File: src/rtl/io_pin_ctrl.sv
// Pad bridge between the Caravel pads and the MCU pins. It provides input synchronisation,
// per-pin debounce, sticky edge capture with an interrupt, and a config bus with read-back.
module io_pin_ctrl #(
    parameter int IO_PINS     = 16,
    parameter int IO_PADS     = 38,
    parameter int FIRST_PAD   = 8,
    parameter int SYNC_STAGES = 2,
    parameter int DEB_W       = 4
) (
    input  logic               clk,
    input  logic               rst_hard_n,
    input  logic [IO_PADS-1:0] io_in,
    output logic [IO_PADS-1:0] io_out,
    output logic [IO_PADS-1:0] io_oeb,
    output logic               rst_soft_n,
    output logic [IO_PINS-1:0] pin_dir,
    output logic [IO_PINS-1:0] pin_data_in,
    input  logic [IO_PINS-1:0] pin_data_out,
    output logic               irq,
    input  logic               cfg_we,
    input  logic [2:0]         cfg_addr,
    input  logic [IO_PINS-1:0] cfg_wdata,
    output logic [IO_PINS-1:0] cfg_rdata
);

    localparam logic [2:0] A_PROG   = 3'd0;
    localparam logic [2:0] A_DIR    = 3'd1;
    localparam logic [2:0] A_DEB_EN = 3'd2;
    localparam logic [2:0] A_DEB_PER = 3'd3;
    localparam logic [2:0] A_RISE   = 3'd4;
    localparam logic [2:0] A_FALL   = 3'd5;
    localparam logic [2:0] A_STATUS = 3'd6;
    localparam logic [2:0] A_DIN    = 3'd7;

    localparam logic [IO_PADS-1:0] WIN_MASK =
        ({IO_PADS{1'b1}} >> (IO_PADS - IO_PINS)) << FIRST_PAD;

    logic               r_programming;
    logic [IO_PINS-1:0] r_dir;
    logic [IO_PINS-1:0] r_deb_en;
    logic [DEB_W-1:0]   r_deb_period;
    logic [IO_PINS-1:0] r_rise_en;
    logic [IO_PINS-1:0] r_fall_en;
    logic [IO_PINS-1:0] r_edge_status;
    logic [IO_PINS-1:0] r_stable;
    logic [IO_PINS-1:0] r_sync [SYNC_STAGES];

    logic [IO_PINS-1:0] w_win_in;
    logic [IO_PINS-1:0] w_s;
    logic [IO_PINS-1:0] w_stable_next;
    logic [IO_PINS-1:0] w_rise;
    logic [IO_PINS-1:0] w_fall;
    logic [IO_PINS-1:0] w_set;
    logic [IO_PINS-1:0] w_clr;
    logic               w_cnt_clr;
    logic               w_unused_pads;

    assign w_win_in      = io_in[FIRST_PAD +: IO_PINS];
    assign w_unused_pads = ^(io_in & ~WIN_MASK);
    assign w_s           = r_sync[SYNC_STAGES-1];

    assign pin_dir     = r_programming ? '0 : r_dir;
    assign pin_data_in = r_stable & ~pin_dir;
    assign irq         = |r_edge_status;
    assign rst_soft_n  = rst_hard_n & ~r_programming;

    // Config registers; edge_status is handled separately because it also has hardware sets.
    always_ff @(posedge clk) begin
        if (!rst_hard_n) begin
            r_programming <= 1'b0;
            r_dir         <= '0;
            r_deb_en      <= '0;
            r_deb_period  <= '0;
            r_rise_en     <= '0;
            r_fall_en     <= '0;
        end else if (cfg_we) begin
            case (cfg_addr)
                A_PROG:    r_programming <= cfg_wdata[0];
                A_DIR:     r_dir         <= cfg_wdata;
                A_DEB_EN:  r_deb_en      <= cfg_wdata;
                A_DEB_PER: r_deb_period  <= cfg_wdata[DEB_W-1:0];
                A_RISE:    r_rise_en     <= cfg_wdata;
                A_FALL:    r_fall_en     <= cfg_wdata;
                default:   ;
            endcase
        end
    end

    always_ff @(posedge clk) begin
        if (!rst_hard_n) begin
            for (int k = 0; k < SYNC_STAGES; k++) begin
                r_sync[k] <= '0;
            end
        end else begin
            r_sync[0] <= w_win_in;
            for (int k = 1; k < SYNC_STAGES; k++) begin
                r_sync[k] <= r_sync[k-1];
            end
        end
    end

    // Changing the debounce configuration restarts every in-flight count.
    assign w_cnt_clr = cfg_we && ((cfg_addr == A_DEB_EN) || (cfg_addr == A_DEB_PER));

    genvar gi;
    generate
        for (gi = 0; gi < IO_PINS; gi++) begin : g_deb
            logic [DEB_W-1:0] r_cnt;
            logic [DEB_W-1:0] w_cnt_next;
            logic             w_st_next;

            always_comb begin
                w_st_next  = r_stable[gi];
                w_cnt_next = '0;
                if (!r_deb_en[gi]) begin
                    w_st_next = w_s[gi];
                end else if (w_s[gi] != r_stable[gi]) begin
                    if (r_cnt == r_deb_period) begin
                        w_st_next = w_s[gi];
                    end else begin
                        w_cnt_next = r_cnt + 1'b1;
                    end
                end
                if (w_cnt_clr) begin
                    w_cnt_next = '0;
                end
            end

            assign w_stable_next[gi] = w_st_next;

            always_ff @(posedge clk) begin
                if (!rst_hard_n) begin
                    r_cnt <= '0;
                end else begin
                    r_cnt <= w_cnt_next;
                end
            end
        end
    endgenerate

    assign w_rise = w_stable_next & ~r_stable;
    assign w_fall = ~w_stable_next & r_stable;
    assign w_set  = ((w_rise & r_rise_en) | (w_fall & r_fall_en)) & ~pin_dir
                    & {IO_PINS{~r_programming}};
    assign w_clr  = (cfg_we && (cfg_addr == A_STATUS)) ? cfg_wdata : '0;

    // A hardware set in the same cycle as a W1C clear wins.
    always_ff @(posedge clk) begin
        if (!rst_hard_n) begin
            r_stable      <= '0;
            r_edge_status <= '0;
        end else begin
            r_stable      <= w_stable_next;
            r_edge_status <= (r_edge_status & ~w_clr) | w_set;
        end
    end

    generate
        for (gi = 0; gi < IO_PADS; gi++) begin : g_pad
            if ((gi >= FIRST_PAD) && (gi < FIRST_PAD + IO_PINS)) begin : g_win
                assign io_oeb[gi] = ~pin_dir[gi-FIRST_PAD];
                assign io_out[gi] = pin_dir[gi-FIRST_PAD] & pin_data_out[gi-FIRST_PAD];
            end else begin : g_off
                assign io_oeb[gi] = 1'b1;
                assign io_out[gi] = 1'b0;
            end
        end
    endgenerate

    always_comb begin
        cfg_rdata = '0;
        case (cfg_addr)
            A_PROG:    cfg_rdata[0]       = r_programming;
            A_DIR:     cfg_rdata          = r_dir;
            A_DEB_EN:  cfg_rdata          = r_deb_en;
            A_DEB_PER: cfg_rdata[DEB_W-1:0] = r_deb_period;
            A_RISE:    cfg_rdata          = r_rise_en;
            A_FALL:    cfg_rdata          = r_fall_en;
            A_STATUS:  cfg_rdata          = r_edge_status;
            A_DIN:     cfg_rdata          = pin_data_in;
            default:   cfg_rdata          = '0;
        endcase
    end

endmodule

File: config.mk
export PLATFORM = asap7
export DESIGN_NAME = io_pin_ctrl
export DESIGN_NICKNAME = d
export VERILOG_FILES = /design/src/rtl/io_pin_ctrl.sv
export SDC_FILE = /design/constraint.sdc
export NUM_CORES = 1
export LEC_CHECK = 0
export BUFFER_PORTS_ARGS = -buffer_cell BUFx2_ASAP7_75t_R
export CAP_MARGIN = 10
export CORE_MARGIN = 1.2
export CORE_UTILIZATION = 49
export CORNER = TC
export CTS_CLUSTER_SIZE = 14
export DETAILED_ROUTE_END_ITERATION = 6
export GPL_TIMING_DRIVEN = 0
export HOLD_SLACK_MARGIN = 3.0
export PLACE_DENSITY_LB_ADDON = 0.08
export SLEW_MARGIN = 20
export SYNTH_ARGS = -nofsm -noshare
export SYNTH_HDL_FRONTEND = slang
export SYNTH_SLANG_ARGS = --single-unit
export TNS_END_PERCENT = 1
File: constraint.sdc
# times in ps, capacitances in fF
create_clock -name clk -period 500 [get_ports clk]
set_input_delay 100 -clock clk [delete_from_list [all_inputs] [get_ports clk]]
set_output_delay 100 -clock clk [all_outputs]
set_load 0.5 [all_outputs]
=== Word-level counts from Yosys, hierarchy flattened ===
Memory sizes are Yosys's and may differ from the RTL's.
Index checks and enable logic that the tools add are counted.

* Add/subtract/negate cells: 16
* Eq/ne operators: 39
* Muxes and demuxes: 57
* Bitwise logic cells: 83
* Reduce and logical (&&, ||, !) cells: 27

{| class="wikitable"
|+ Operators by type and width
! cell !! number
|-
| bitwise AND 16 bit || 8
|-
| OR reduction 5 bit || 16
|-
| case mux 12 bit (6 select lines) || 1
|-
| adder 4 x 1 -> 4 bit, second input constant || 16
|-
| equality test 4 bit || 16
|-
| two-way mux 16 bit || 4
|-
| NOT 16 bit || 4
|-
| two-way mux 1 bit || 50
|-
| NOT 1 bit || 50
|-
| OR 16 bit || 2
|-
| case mux 3 bit (7 select lines) || 1
|-
| bitwise AND 1 bit || 17
|-
| != test 1 bit || 16
|-
| OR reduction 16 bit || 1
|-
| equality test 3 bit, second input constant || 4
|-
| AND reduction 2 bit || 6
|-
| case mux 1 bit (8 select lines) || 1
|-
| equality test 3 x 2 -> 1 bit, second input constant || 2
|-
| equality test 3 x 1 -> 1 bit, second input constant || 1
|-
| logical NOT 3 bit || 1
|-
| logical AND 1 bit || 2
|-
| OR 1 bit || 2
|-
| logical OR 1 bit || 1
|}

* Register bits: 165
* RAM bits: 32
* Output and inout port bits: 126
* Word-level logic and storage cells: 247
* Memories: 1

{| class="wikitable"
|+ Memories
! memory !! depth !! width !! read ports !! clocked after Yosys merged registers in !! wr ports !! line !! text
|-
| r_sync || 2 || 16 || 2 || 0 || 2 || 46 || <nowiki>logic [IO_PINS-1:0] r_sync [SYNC_STAGES];</nowiki>
|}

=== Logic depth before layout (Yosys ltp) ===
Gate-level depths: netlist of run 1.

* Depth in word-level cells: 11
* Gate-level depth with buffers: 7
* Mapped depth without buffers: 4

=== Worst setup path after synthesis of run 1 ===
OpenSTA, ideal clock, no wires.

* Kind: input -> output
* Start: input cfg_addr[2]
* End: output cfg_rdata[0]
* Data arrival time: 256.5 ps
* Required time: 400.0 ps
* Path slack: 143.5 ps
* Stages on the path: 6
* Cell sequence: BUFx3 -> BUFx6f -> BUFx4f -> NAND2x1 -> OA211x2 -> OR5x1

* Word-level cells in the longest chain between the ends: 2
* Elaborated cells on any way between the ends: 9
* Those cells by class: 7 x eq/ne; 1 x mux; 1 x reduce/logical

{| class="wikitable"
|+ Ends and longest elaborated chain
! item !! line !! text
|-
| start, declared || 21 || <nowiki>input logic [2:0] cfg_addr,</nowiki>
|-
| equality test 3 bit (tied with other cells) || 172 || <nowiki>case (cfg_addr)</nowiki>
|-
| case mux 1 bit (8 select lines) (*) || 172 ||
|-
| end, declared || 23 || <nowiki>output logic [IO_PINS-1:0] cfg_rdata</nowiki>
|}

Mark *: on every way between the ends. The rest lies on a longest branch, timed or not.

=== Worst setup path after layout of run 1 ===
* Start: register r_programming
* End: output pin_data_in[15]

* Word-level cells in the longest chain between the ends: 3

{| class="wikitable"
|+ Ends and longest elaborated chain
! item !! line !! text
|-
| start, declared || 38 || <nowiki>logic r_programming;</nowiki>
|-
| start signal, assigned || 78 || <nowiki>A_PROG: r_programming <= cfg_wdata[0];</nowiki>
|-
| two-way mux 16 bit || 62 || <nowiki>assign pin_dir = r_programming ? '0 : r_dir;</nowiki>
|-
| NOT 16 bit || 63 || <nowiki>assign pin_data_in = r_stable & ~pin_dir;</nowiki>
|-
| bitwise AND 16 bit || 63 ||
|-
| end, declared || 17 || <nowiki>output logic [IO_PINS-1:0] pin_data_in,</nowiki>
|}

Every way passes these cells.

==> results.json, run 1 <==
{
  "status": "complete, no violations",
  "rsz0062_at_grt": "false",
  "cts_tree": "built",
  "cp-end-kind": "primary output",
  "rrSetupSlack_ps": 220,
  "reg2reg_from": "r_deb_period[0]",
  "routabilityCongestion": 0.604,
  "synth_warnings": 1,
  "worstReg2RegEnd": "g_deb[2].r_cnt[2]",
  "start_util_pct": 50.1,
  "final_nets": 1421,
  "setup_viol": 0,
  "cts_sinks": 197,
  "endpoint": "pin_data_in[15]",
  "ys.flop_type": "DFFHQNx1",
  "path_max_fanout": 10,
  "fmax_mhz": 2240,
  "io_pins": 202,
  "finalSetupTns_ps": 0,
  "clockBufferDepth": 2,
  "critical_path_class": "reg -> out",
  "die_height_um": 20.0,
  "core_um2": 303,
  "syn_inst": 1150,
  "wl_per_cell_um": 2.67,
  "wl_m2_um": 1570,
  "placed_area_um2": 167,
  "final_core_util_pct": 57.0,
  "critPathRequiredTime_ps": 400,
  "fp.dieW_um": 20.0,
  "avgSynthCellArea_um2": 0.132,
  "rows": 64,
  "startpoint": "r_programming",
  "design.die.area_um2": 400,
  "clock_latency_ps": 91,
  "dp_hpwl_um": 2860,
  "p_leak_nw": 173,
  "r2r_cells": 6,
  "min_period_over_period_pct": 89.4,
  "layout-drive-gt1-share_pct": 44.2,
  "cts_root_buf": "BUFx4",
  "fin_ws_ps": 53.0,
  "first_global_vias": 9900,
  "finalHoldViolCount": 0,
  "ir_drop_mv": 2.58,
  "grt_pass1_wl_um": 5770,
  "cp.arrival_ps": 347,
  "final_cell_area_um2": 173,
  "dp_slack_ps": 58.8,
  "numCtsBuffers": 17,
  "cts_resized": 0,
  "post_cts_hold_buffer_count": 0,
  "syn_area_um2": 152,
  "cts.clk_slew.worst_paths_ps": 20,
  "routed-wl-m4_um": 502,
  "fin_crit_ps": 447,
  "io_buffers": 134,
  "cap_viol_max_count": 0,
  "grt_util_all_layers_pct": 11.7,
  "synth_seq_cells": 197,
  "syn_to_final_growth_pct": 13.9,
  "vias": 11300,
  "drt_first_pass_iters": 4,
  "ant_nets": 0,
  "final_cells": 1486,
  "htreeDepth": 4,
  "vias_per_cell": 7.58,
  "skew_ps": 7.90,
  "synthDistinctLibCells": 39,
  "tightest_slew_ps": 136,
  "diodes": 0,
  "drc": 0,
  "m3_wirelength_um": 1760,
  "drtIter0Drc": 266,
  "grt_overflow_total": 0,
  "cts_setup_buffers": 0,
  "seq_area_frac_synth_pct": 37.8,
  "hp-class": "in -> reg",
  "p_per_area_nw_per_um2": 5850,
  "grt_max_degree": 17,
  "slew_viol_final": 0,
  "slew_headroom_pct": 57.6,
  "start_kind": "flop",
  "routed_wl_um": 3960,
  "place_inst": 1454,
  "async_flop_share_pct": 0
}
metal layers:
metal  global-route usage [%]  up-vias
M1                          -     4188
M2                       28.8     6114
M3                       21.7      828
M4                       4.15      127
M5                       2.75        2
M6                          0        0
M7                          0        -
where the power goes:
part           internal, W  leakage [nW]  switching [W]
logic            0.0000621           121      0.0000639
clock network     0.000217          8.34       0.000178
registers         0.000479          43.5      0.0000116
total             0.000758           173       0.000253
cell families after synthesis:
group / synth area share, %
flops: 37.8
xor+xnor: 11.9
compound gates: 17.2
other cells: 0.0576
buf+inv: 9.30
simple gates: 23.8
state kept, by name, summed over array words and instances (netlist names):
| register | cells |
|---|---|
| g_deb.r_cnt | 64 |
| r_deb_en | 16 |
| r_deb_period | 4 |
| r_dir | 16 |
| r_edge_status | 16 |
| r_fall_en | 16 |
| r_programming | 1 |
| r_rise_en | 16 |
| r_stable | 16 |
| r_sync | 32 |
placed cells by master (no fill, tap or decap), types with 19 or more instances in the layout:
master,Yosys,final
OAI21x1,19,19
AND3x1,36,36
TIEHIx1,1,22
AOI21x1,19,19
TIELOx1,1,22
AND2x2,102,102
OAI22x1,22,22
AND4x1,19,19
BUFx2,92,227
OR3x1,72,72
INVx1,112,112
NAND2x1,113,113
OR4x1,22,22
DFFHQNx1,197,197
AO21x1,30,30
BUFx10,0,21
XOR2x2,109,109
OA211x2,89,89
cell usage after synthesis (all sizes together), types with 22 or more instances:
| library cell | instances | area (µm²) |
|---|---|---|
| DFFHQN | 197 | 57.4 |
| INV | 113 | 4.96 |
| NAND2 | 113 | 9.89 |
| XOR2 | 112 | 18.0 |
| BUF | 107 | 9.16 |
| AND2 | 102 | 8.92 |
| OA211 | 89 | 10.4 |
| OR3 | 72 | 6.30 |
| AND3 | 48 | 4.37 |
| AO21 | 30 | 2.62 |
| OAI22 | 22 | 3.21 |
| OR4 | 22 | 2.25 |
cell type report:
| type | instances | area [µm²] |
|---|---|---|
| clock inverters | 6 | 0.583 |
| well taps | 128 | 3.73 |
| tie cells | 44 | 1.92 |
| multi-input cells | 731 | 80.2 |
| flip-flops and latches | 197 | 57.4 |
| repair buffers | 134 | 9.77 |
| fillers | 1652 | 130 |
| plain buffers | 107 | 9.16 |
| inverters | 113 | 4.96 |
| clock buffers | 26 | 5.13 |
per-stage QoR:
step           hold slack (ps)  total power [W]
2_1_floorplan             60.3         0.000596
3_3_place_gp              60.5         0.000632
3_5_place_dp              60.9         0.000633
4_1_cts                   24.0          0.00101
5_1_grt                   19.1          0.00103
6_report                  25.7          0.00101
worst min-delay path by stage:
stage,start,to,slack [ps],cells after the start
finish,io_in[22],r_sync[0][14],26,2
global route,io_in[22],r_sync[0][14],19,2
CTS,io_in[8],r_sync[0][0],24,2
detailed placement,r_sync[0][9],r_sync[0][25],61,2
global placement,r_sync[0][4],r_sync[0][20],61,2
floorplan,r_sync[0][7],r_sync[0][23],60,2
worst max-delay path, stage by stage (launching register included):
cell      delay, ps
DFFHQNx1         50
BUFx2            37
BUFx2            48
BUFx2            51
AND2x2           34
NOR2x1           10
BUFx2            22
(Power assumes the default switching activity.)
==> run 2: changes to the inputs <==
==> constraint.sdc (replaced) <==
# times in ps, capacitances in fF
create_clock -name clk -period 500 [get_ports clk]
set_input_delay 25 -clock clk [delete_from_list [all_inputs] [get_ports clk]]
set_output_delay 25 -clock clk [all_outputs]
set_load 0.5 [all_outputs]
==> run 2 against run 1 <==
  * Non-clock buffer count is 112 higher
  * Clock power hardly changed
  * Critical endpoint unchanged
  * Utilization is 2.7 points higher
  * Clock skew is 0.68 ps lower
  * Sequential cell count stayed put
==> results.json, run 2 (synthesis gave the netlist of run 1 again) <==
{
  "placed_area_um2": 167,
  "layout-drive-gt1-share_pct": 48.4,
  "cp.arrival_ps": 345,
  "dp_slack_ps": 209,
  "cp-end-kind": "primary output",
  "ant_nets": 0,
  "numCtsBuffers": 17,
  "slew_headroom_pct": 58.2,
  "dp_hpwl_um": 2860,
  "m3_wirelength_um": 1820,
  "htreeDepth": 4,
  "grt_overflow_total": 0,
  "routabilityCongestion": 0.604,
  "clockBufferDepth": 2,
  "largest_register": "g_deb.r_cnt",
  "core_um2": 303,
  "first_global_vias": 10400,
  "cap_viol_max_count": 0,
  "cts_sinks": 197,
  "fin_ws_ps": 130,
  "multi_input_area_um2": 80.2,
  "clock_latency_ps": 90,
  "vias_per_cell": 7.34,
  "vias": 11700,
  "critPathRequiredTime_ps": 475,
  "rsz0062_at_grt": "false",
  "skew_ps": 7.22,
  "status": "complete, no violations",
  "cts_setup_buffers": 0,
  "rows": 64,
  "wl_m2_um": 1590,
  "setup_viol": 0,
  "critical_path_class": "reg -> out",
  "drt_first_pass_iters": 4,
  "reg_top3": "g_deb.r_cnt (64), r_sync (32)",
  "fmax_mhz": 2700,
  "design.die.area_um2": 400,
  "routed-wl-m4_um": 500,
  "ir_drop_mv": 2.60,
  "die_height_um": 20.0,
  "p_leak_nw": 181,
  "drc": 0,
  "slowest_delay_ps": 50,
  "finalHoldViolCount": 0,
  "crit_path_top_delay_cell": "BUFx2",
  "start_util_pct": 50.1,
  "largest_reg_flops": 64,
  "cts.clk_slew.worst_paths_ps": 18,
  "grt_max_degree": 17,
  "drtIter0Drc": 307,
  "num-fill-cells": 1674,
  "register_area_um2": 57.4,
  "grt_util_all_layers_pct": 11.9,
  "io_pins": 202,
  "slew_viol_final": 0,
  "tightest_slew_ps": 134,
  "hp-class": "in -> reg",
  "layout_common_cells": "BUFx2 (339), DFFHQNx1 (197), NAND2x1 (113)",
  "routed_wl_um": 4030,
  "cts_resized": 0,
  "final_cell_area_um2": 181,
  "finalSetupTns_ps": 0,
  "cp_cell_sequence": "BUFx2 > BUFx2 > BUFx2 > AND2x2 > NOR2x1 > BUFx2",
  "path_max_fanout": 10,
  "grt_pass1_wl_um": 5910,
  "syn_to_final_growth_pct": 19.2,
  "p_per_area_nw_per_um2": 5670,
  "cts_root_buf": "BUFx4",
  "min_period_over_period_pct": 74.0,
  "final_common_cell": "BUFx2",
  "final_nets": 1533,
  "start_kind": "flop",
  "cts_tree": "built",
  "wl_per_cell_um": 2.52,
  "critPathMostFrequentCell": "BUFx2",
  "fin_crit_ps": 370,
  "diodes": 0,
  "io_buffers": 134,
  "fp.dieW_um": 20.0
}
[run 2: layer usage]
layer  GRT usage, %  vias to the layer above  share of wire [%]
M1                -                     4411                  -
M2             28.8                     6330                 39
M3             22.5                      867                 45
M4             4.30                      120                 12
M5             2.74                        4                3.0
M6                0                        0              0.025
M7                0                        -                  0
[run 2: path summary, 6_finish.rpt]
check / startpoint / end / slack (ps) / cells after the start
worst max-delay path: r_programming / pin_data_in[15] / 130 / 6
worst min-delay path: cfg_wdata[6] / r_edge_status[6] / 7 / 5
worst max register to register: r_deb_period[0] / r_edge_status[1] / 218 / 7
worst min register to register: r_sync[0][3] / r_sync[0][19] / 56 / 2
[run 2: timing repair]
| action | CTS | global route |
|---|---|---|
| endpoints found under the setup margin | 0 | 0 |
| hold buffers | 106 | 6 |
| endpoints found under the hold margin | 101 | 6 |
[run 2: cell type report]
cell class	count	area share (%)
multi-input combinational	731	44.3
sequential	197	31.7
timing repair buffer	246	9.91
buffer	107	5.06
clock buffer	26	2.83
inverter	113	2.74
tap	128	2.06
tie	44	1.06
clock inverter	6	0.322
[run 2: per-stage QoR]
step / total power (W) / cells / hold WS [ps] / util, %
6_report: 0.00103 / 1598 / 7.38 / 59.7
5_1_grt: 0.00105 / 1598 / 3.89 / 59.7
4_1_cts: 0.00103 / 1592 / 3.13 / 59.6
3_5_place_dp: 0.000633 / 1454 / 47.7 / 55.1
3_3_place_gp: 0.000632 / 1454 / 47.6 / 55.1
2_1_floorplan: 0.000596 / 1192 / 31.0 / -
[run 2: where the power goes]
| part | switching, W | internal [W] | leakage, nW | total [W] |
|---|---|---|---|---|
| logic | 0.0000674 | 0.0000723 | 129 | 0.000140 |
| registers | 0.0000116 | 0.000479 | 43.5 | 0.000491 |
| clock network | 0.000178 | 0.000217 | 8.34 | 0.000396 |
[run 2: critical path, delay by kind of cell (launching register included)]
kind                   cells  cell delay, ps
buffers and inverters      4             157
AND/OR/NAND/NOR            2              45
flip-flops                 1              50
==> run 3: changes to the inputs <==
==> constraint.sdc (replaced) <==
# times in ps, capacitances in fF
create_clock -name clk -period 350 [get_ports clk]
set_input_delay 17.5 -clock clk [delete_from_list [all_inputs] [get_ports clk]]
set_output_delay 17.5 -clock clk [all_outputs]
set_load 0.5 [all_outputs]
==> run 3 against run 2 <==
  * Worst hold slack improved by 1.2 ps
  * Sequential share of layout area decreased by 0.44 points
  * Largest power group unchanged
  * Utilization increased by 0.83 points
  * Count of clock-buffer cells in the layout unchanged
  * Critical path type unchanged
  * Sequential cell count unchanged
  * Worst setup slack got worse by 110 ps
  * Non-clock buffer count increased by 33
==> results.json, run 3 (synthesis gave the netlist of run 1 again) <==
{
  "status": "complete, no violations",
  "p_leak_nw": 185,
  "slew_headroom_pct": 57.5,
  "core_um2": 303,
  "p_int_w": 0.00110,
  "grt_overflow_total": 0,
  "largest_reg_flops": 64,
  "p_comb_share_pct": 13.8,
  "grt_util_all_layers_pct": 12.0,
  "min_period_over_period_pct": 94.2,
  "skew_ps": 7.54,
  "rows": 64,
  "routabilityCongestion": 0.604,
  "wl_per_cell_um": 2.48,
  "syn_to_final_growth_pct": 20.9,
  "m3_wirelength_um": 1850,
  "fmax_mhz": 3030,
  "cp.arrival_ps": 312,
  "layout-drive-gt1-share_pct": 49.6,
  "whs_ps": 8.59,
  "p_per_area_nw_per_um2": 8010,
  "vias": 11900,
  "final_common_cell": "BUFx2",
  "cts_sinks": 197,
  "routed_wl_um": 4050,
  "first_global_vias": 10700,
  "design.die.area_um2": 400,
  "clockBufferDepth": 2,
  "finalHoldViolCount": 0,
  "htreeDepth": 4,
  "reg_top3": "g_deb.r_cnt (64), r_sync (32)",
  "vias_per_cell": 7.27,
  "die_height_um": 20.0,
  "rsz0062_at_grt": "false",
  "setup_viol": 0,
  "critical_path_class": "reg -> out",
  "largest_register": "g_deb.r_cnt",
  "cp-end-kind": "primary output",
  "path_max_fanout": 10,
  "clkPwrFrac_pct": 38.5,
  "grt_pass1_wl_um": 5960,
  "io_buffers": 134,
  "start_kind": "flop",
  "hp-class": "in -> reg",
  "wl_m2_um": 1570,
  "numCtsBuffers": 17,
  "fp.dieW_um": 20.0,
  "io_pins": 202,
  "grt_max_degree": 20,
  "diodes": 0,
  "dp_hpwl_um": 2860,
  "cp_num_buf_inv": 3,
  "crit_path_top_delay_cell": "DFFHQNx1",
  "ant_nets": 0,
  "dp_slack_ps": 73.8,
  "drt_first_pass_iters": 7,
  "layout_common_cells": "BUFx2 (368), DFFHQNx1 (197), NAND2x1 (113)",
  "cp_cell_sequence": "BUFx3 > BUFx4f > AO21x1 > OAI22x1 > AO221x1 > BUFx2",
  "final_nets": 1566,
  "start_util_pct": 50.1,
  "crit_family": "buffers and inverters",
  "rrSetupSlack_ps": 68,
  "p_sw_share_pct": 25.1,
  "cts.clk_slew.worst_paths_ps": 20,
  "fin_ws_ps": 20.1,
  "power_w": 0.00147,
  "fin_crit_ps": 330,
  "critPathRequiredTime_ps": 333,
  "tightest_slew_ps": 136,
  "cap_viol_max_count": 0,
  "slew_viol_final": 0,
  "p_switching_w": 0.000370,
  "p_seq_share_pct": 47.7,
  "final_core_util_pct": 60.5,
  "ir_drop_mv": 3.69,
  "drtIter0Drc": 272,
  "slowest_delay_ps": 51,
  "finalSetupTns_ps": 0,
  "cts_root_buf": "BUFx4",
  "drc": 0,
  "clock_latency_ps": 90,
  "cts_tree": "built",
  "routed-wl-m4_um": 501
}
## run 3: cell types whose count changed in the layout (fill, tap and decap cells not counted)
| cell | delta |
|---|---|
| BUFx2 | +29 |
| BUFx3 | +2 |
| BUFx4f | +2 |
## run 3: worst register-to-register path, stage by stage, from the launching register on
cell and delay [ps]:
DFFHQNx1 61, BUFx12f 26, BUFx12f 37, XOR2x2 33
OR4x1 45, NAND2x1 21, AO32x1 28, BUFx2 18
## run 3: worst paths after layout
| kind | startpoint | end | cells after the start |
|---|---|---|---|
| setup / recovery | r_programming | cfg_rdata[5] | 6 |
| hold / removal | cfg_addr[2] | r_dir[0] | 4 |
| setup reg to reg | r_deb_period[0] | r_edge_status[0] | 7 |
| hold reg to reg | r_sync[0][3] | r_sync[0][19] | 2 |
## run 3: final cells by class
cell class | instances | area, µm²
Fill cell | 1681 | 120
Multi-Input combinational cell | 731 | 80.2
Sequential cell | 197 | 57.4
Timing Repair Buffer | 280 | 20.4
Buffer | 106 | 9.20
Clock buffer | 26 | 5.13
Inverter | 113 | 4.96
Tap cell | 128 | 3.73
Tie cell | 44 | 1.92
Clock inverter | 6 | 0.583
## run 3: metrics by stage
stage          instance area (µm²)  instances
6_report                       184       1631
5_1_grt                        184       1631
4_1_cts                        183       1631
3_5_place_dp                   167       1454
3_3_place_gp                   167       1454
2_1_floorplan                  154       1192
## run 3: timing repair
| item | 4_1_cts | 5_1_grt |
|---|---|---|
| hold buffers | 146 | 0 |
| endpoints found under the hold margin | 101 | 0 |
| setup buffers | 0 | 0 |
| resized for setup | 2 | 4 |
| setup endpoints to repair | 36 | 17 |
## run 3: power by group through the flow
stage | clock [W] | combinational (W) | sequential, W
final | 0.000567 | 0.000203 | 0.000701
after global routing | 0.000587 | 0.000212 | 0.000700
after CTS | 0.000567 | 0.000201 | 0.000702
after detailed placement | 0 | 0.000178 | 0.000725
after global placement | 0 | 0.000177 | 0.000725
after floorplan | 0 | 0.000129 | 0.000723
## run 3: layer usage
| layer | GRT usage (%) | up-vias |
|---|---|---|
| M7 | 0 | - |
| M6 | 0 | 2 |
| M5 | 2.74 | 8 |
| M4 | 4.34 | 135 |
| M3 | 23.0 | 883 |
| M2 | 28.5 | 6346 |
| M1 | - | 4477 |
